File: src/rtl/key_shift_loader.sv
`default_nettype none
// ============================================================================
// Module      : key_shift_loader
// Description : Serial MSB-first loader for a 32-bit netlist unlock key.
//               Optional CRC-8 check with lockout, enabled by KEY_LOADER_CRC_EN.
// Revision    : 1.0 - initial release
// ============================================================================
module key_shift_loader (
  input  logic        clk,
  input  logic        rst,
  input  logic        key_start,
  input  logic        key_sen,
  input  logic        key_sdi,
  output logic [31:0] key_out,
  output logic        key_valid,
  output logic        key_busy,
  output logic        key_err,
  output logic        key_locked
);

`ifdef KEY_LOADER_CRC_EN
  typedef enum logic [2:0] {
    S_IDLE   = 3'd0,
    S_SHIFT  = 3'd1,
    S_CRC    = 3'd2,
    S_ARMED  = 3'd3,
    S_ERROR  = 3'd4,
    S_LOCKED = 3'd5
  } state_t;
`else
  typedef enum logic [2:0] {
    S_IDLE   = 3'd0,
    S_SHIFT  = 3'd1,
    S_ARMED  = 3'd3,
    S_ERROR  = 3'd4
  } state_t;
`endif

  state_t      state;
  logic [4:0]  bit_cnt;
  logic [31:0] shadow;
  logic [31:0] shadow_next;

  assign shadow_next = {shadow[30:0], key_sdi};

`ifdef KEY_LOADER_CRC_EN
  logic [7:0] crc_calc;
  logic [7:0] crc_rx;
  logic [7:0] crc_calc_next;
  logic [7:0] crc_rx_next;
  logic [1:0] fail_cnt;

  // Serial CRC-8 (poly 0x07) fed MSB-first with each accepted key bit
  assign crc_calc_next = {crc_calc[6:0], 1'b0} ^ ({8{crc_calc[7] ^ key_sdi}} & 8'h07);
  assign crc_rx_next   = {crc_rx[6:0], key_sdi};
  assign key_busy      = (state == S_SHIFT) || (state == S_CRC);

  always_ff @(posedge clk) begin
    if (rst) begin
      state      <= S_IDLE;
      bit_cnt    <= '0;
      shadow     <= '0;
      key_out    <= '0;
      key_valid  <= 1'b0;
      key_err    <= 1'b0;
      key_locked <= 1'b0;
      crc_calc   <= '0;
      crc_rx     <= '0;
      fail_cnt   <= '0;
    end else if (key_start && (state != S_LOCKED)) begin
      state     <= S_SHIFT;
      bit_cnt   <= '0;
      shadow    <= '0;
      key_out   <= '0;
      key_valid <= 1'b0;
      key_err   <= 1'b0;
      crc_calc  <= '0;
      crc_rx    <= '0;
    end else begin
      case (state)
        S_SHIFT: begin
          if (key_sen) begin
            shadow   <= shadow_next;
            crc_calc <= crc_calc_next;
            bit_cnt  <= bit_cnt + 5'd1;
            if (bit_cnt == 5'd31) begin
              state   <= S_CRC;
              bit_cnt <= '0;
            end
          end
        end
        S_CRC: begin
          if (key_sen) begin
            crc_rx  <= crc_rx_next;
            bit_cnt <= bit_cnt + 5'd1;
            if (bit_cnt == 5'd7) begin
              if (crc_rx_next == crc_calc) begin
                state     <= S_ARMED;
                key_out   <= shadow;
                key_valid <= 1'b1;
                key_err   <= 1'b0;
                fail_cnt  <= '0;
              end else if (fail_cnt == 2'd2) begin
                state      <= S_LOCKED;
                key_err    <= 1'b1;
                key_locked <= 1'b1;
                fail_cnt   <= fail_cnt + 2'd1;
              end else begin
                state    <= S_ERROR;
                key_err  <= 1'b1;
                fail_cnt <= fail_cnt + 2'd1;
              end
            end
          end
        end
        S_IDLE, S_ARMED, S_ERROR, S_LOCKED: begin
          state <= state;
        end
        default: state <= S_IDLE;
      endcase
    end
  end
`else
  assign key_busy   = (state == S_SHIFT);
  assign key_err    = 1'b0;
  assign key_locked = 1'b0;

  always_ff @(posedge clk) begin
    if (rst) begin
      state     <= S_IDLE;
      bit_cnt   <= '0;
      shadow    <= '0;
      key_out   <= '0;
      key_valid <= 1'b0;
    end else if (key_start) begin
      state     <= S_SHIFT;
      bit_cnt   <= '0;
      shadow    <= '0;
      key_out   <= '0;
      key_valid <= 1'b0;
    end else begin
      case (state)
        S_SHIFT: begin
          if (key_sen) begin
            shadow  <= shadow_next;
            bit_cnt <= bit_cnt + 5'd1;
            // Last bit publishes the key on the same edge that samples it
            if (bit_cnt == 5'd31) begin
              state     <= S_ARMED;
              key_out   <= shadow_next;
              key_valid <= 1'b1;
            end
          end
        end
        S_IDLE, S_ARMED, S_ERROR: begin
          state <= state;
        end
        default: state <= S_IDLE;
      endcase
    end
  end
`endif

endmodule
`default_nettype wire

File: config.mk
export PLATFORM = ihp-sg13g2
export DESIGN_NAME = key_shift_loader
export DESIGN_NICKNAME = d
export VERILOG_FILES = /design/src/rtl/key_shift_loader.sv
export SDC_FILE = /design/constraint.sdc
export NUM_CORES = 1
export LEC_CHECK = 0
export ABC_AREA = 1
export BUFFER_PORTS_ARGS = -buffer_cell sg13g2_buf_2
export CORE_MARGIN = 25
export CORE_UTILIZATION = 41
export CTS_CLUSTER_DIAMETER = 40
export CTS_CLUSTER_SIZE = 8
export DETAILED_ROUTE_END_ITERATION = 10
export GPL_TIMING_DRIVEN = 1
export PLACE_DENSITY = 0.7
export SETUP_SLACK_MARGIN = 0.05
export SLEW_MARGIN = 40
export SYNTH_ARGS = -nofsm -noshare
export SYNTH_HDL_FRONTEND = slang
export SYNTH_SLANG_ARGS = --single-unit
File: constraint.sdc
create_clock -name clk -period 2.45 [get_ports clk]
set_input_delay 0.735 -clock clk [delete_from_list [all_inputs] [get_ports clk]]
set_output_delay 0.735 -clock clk [all_outputs]
set_load 0.01 [all_outputs]
==> flow_summary_export.csv <==
group,metric,value,unit
layout,n_antenna_cell,0,
global_route,grt_max_degree,17,
timing,max_freq,0.632,GHz
floorplan,fp.coreArea,14000,sq um
global_route,grt_pass1_wl,15000,microns
floorplan,die_h,170,microns
timing,fin_tns_setup,0,ns
timing,max_slew_margin,0.895,
drt,dr.pass1.iters,4,
yosys,seq_area_frac_synth,0.589,
drt,wire_per_inst,18.4,microns
floorplan,fp.dieW,170,microns
critical_path,path_cells,"buf_2 -> nand3_1 -> nor2_1 -> nand2_2 -> buf_1 -> nand2b_2 -> nor2b_1",
yosys,synth_top_area_frac,0.589,
floorplan,dieArea,28900,sq um
drt,wl_metal4,152,microns
global_route,antenna_found_initial,0,
timing,skew,0.00432,ns
clock_network,cts_buffer_depth,2,
critical_path,ff2ff_path_depth,6,
power_and_ir_drop,power.leakage,453,nW
clock_network,ctsResizeCount,0,
outcome,status,"finished with violations",
worst_hold_path,holdPathEnd,"bit_cnt[4]",
timing,rsz0062_at_grt,"false",
yosys,synthDistinctLibCells,17,
outcome,violations,"fanout limit",
yosys,netlist_instances,354,
global_route,grt_usage,0.0463,
critical_path,crit_path_end_kind,"register",
yosys,synth_warnings,1,
critical_path,rr_startpoint,"state[0]",
yosys,yosys-top-cells-count,"71 x dfrbpq_1, 39 x nand2_1, 38 x inv_1, 35 x a21oi_1, 34 x nand3_1",
floorplan,io_pins,41,
worst_hold_path,min_path_type,"reg -> reg",
yosys,yosys.area.top_type,"dfrbpq_1",
critical_path,path_max_fanout,8,
timing,fin_crit_sh,0.646,
placement,dp_hpwl,7020,microns
floorplan,start_util,0.422,
global_route,overflow,0,
yosys,syn_area,5900,sq um
drt,drtIter0Drc,124,
critical_path,r2r_end,"key_out[29]",
clock_network,htreeDepth,4,
critical_path,startpoint_type,"input pin",
yosys,synth_area_per_cell,16.7,sq um
clock_network,cts_hold_buf,0,
drt,drc,0,
placement,gp_congestion,0.498,
placement,portBuffers,38,
yosys,yosys-top-cells-area,"dfrbpq_1 59%, a21oi_1 5.4%, nand3_1 5.2%",
power_and_ir_drop,power.density,341,nW/um^2
drt,wl,9180,microns
worst_hold_path,min-delay-start,"bit_cnt[4]",
critical_path,crit_path_max_incr_delay,0.25,ns
critical_path,path_delay_family,"simple AND/OR/NAND/NOR gates",
yosys,yosys.cell_count.top_type,"dfrbpq_1",
clock_network,numCtsBuffers,17,
critical_path,crit_required,2.66,ns
clock_network,clkTransAtPathRegs,0.03,ns
critical_path,ff2ff_setup_slack,1.11,ns
layout,drive_gt1_frac,0.154,
clock_network,root_buffer,"buf_4",
clock_network,cts_setup_buffers,0,
critical_path,slowest_stage,"nor2_1",
layout,fillers,810,
worst_hold_path,whs_path_depth,2,
global_route,grt_pass1_vias,2547,
yosys,ys.flop_type,"dfrbpq_1",
timing,period_minus_slack,1.58,ns
clock_network,cts.sinks,71,
clock_network,cts_tree,"done",
yosys,ys_ff_latch,71,
critical_path,critical_path_class,"in -> reg",
drt,vias,2476,
power_and_ir_drop,irDropWorstVdd,4.16,mV
layout,fin_nets,497,
critical_path,crit_arrival,1.79,ns
layout,area_delta_synth_final,22.9,%
timing,report.final.setup_viol,0,
clock_network,insertion_delay,0.33,ns
floorplan,num_tap_cells,0,
timing,tightest_slew,0.262,ns
timing,hold_viol,0,
timing,maxSlewViolCount,0,
timing,drv_fanout,1,
timing,whs,0.285,ns
job,drv_cap,0,
drt,via_per_inst,4.96,
layout,final_util,0.518,
critical_path,path_depth,7,
drt,metal3WireLength,3960,microns
floorplan,rows,31,
critical_path,path_buf_inv,2,
drt,drtAntennaViolNets,0,
drt,wl_metal2,5050,microns
==> state kept, by name (all words and copies together) (netlist names) <==
signal / cells
state: 2
key_out: 32
bit_cnt: 5
shadow: 31
key_valid: 1
==> power breakdown <==
| part | internal, W | total, W | switching [W] |
|---|---|---|---|
| Sequential | 0.00159 | 0.00159 | 0.00000514 |
| Combinational | 0.0000183 | 0.0000682 | 0.0000498 |
| Clock | 0.000502 | 0.000817 | 0.000314 |
==> cells in the final DEF (no fill, tap or decap) <==
| master | count |
|---|---|
| dfrbpq_1 | 71 |
| tiehi | 71 |
| inv_1 | 47 |
| nand2_1 | 39 |
| buf_2 | 39 |
| a21oi_1 | 35 |
| buf_1 | 35 |
| nand3_1 | 34 |
| nor2b_1 | 33 |
| o21ai_1 | 31 |
| nand2b_2 | 20 |
| buf_8 | 16 |
| nand2b_1 | 12 |
| nor2_1 | 9 |
| nor3_1 | 3 |
| tielo | 2 |
| nand2_2 | 1 |
| buf_4 | 1 |
==> metrics by stage <==
stage / std cells / setup WS (ns) / power (W) / area [sq um]
6_report: 499 / 0.867 / 0.00248 / 7260
3_5_place_dp: 473 / 0.478 / 0.00167 / 6810
2_1_floorplan: 425 / 1.00 / 0.00166 / 6420
4_1_cts: 499 / 0.835 / 0.00250 / 7260
5_1_grt: 499 / 0.761 / 0.00257 / 7260
3_3_place_gp: 473 / 0.598 / 0.00167 / 6810
==> layer usage <==
metal | track usage | up-vias | share of wire
Metal2 | 0.119 | 1046 | 0.55
Metal5 | 0 | - | 0.0019
Metal3 | 0.0719 | 38 | 0.43
Metal1 | - | 1390 | -
Metal4 | 0 | 2 | 0.017
==> worst register-to-register path, stage delays in order, from the launching register on <==
cell      delay (ns)
dfrbpq_1        0.21
nand3_1         0.16
nor2_1          0.25
nand2_2         0.20
buf_1           0.25
nand2b_2        0.06
nor2b_1         0.10
==> kinds of logic after synthesis <==
kind of cell	share of synthesized area
AO/OA/AOI/OAI	0.101
buffers and inverters	0.0710
flip-flops	0.589
other	0.00246
AND/OR/NAND/NOR	0.236
==> worst max-delay path by stage <==
stage	to	slack [ns]	start
after floorplan	key_out[0]	1.00	key_sen
after global placement	shadow[11]	0.60	key_sen
after detailed placement	key_out[31]	0.48	key_sen
after CTS	key_out[29]	0.84	key_sen
after global routing	key_out[29]	0.76	key_sen
final	key_out[29]	0.87	key_sen
==> layout make-up <==
class	instances	area (sq um)	share of cell area
Multi-Input combinational cell	217	1990	0.275
Sequential cell	71	3480	0.479
Timing Repair Buffer	74	608	0.0838
Clock buffer	17	392	0.0540
Tie cell	73	530	0.0730
Inverter	38	207	0.0285
Clock inverter	9	49.0	0.00675
Note: power is estimated with default switching activity, not from simulation.
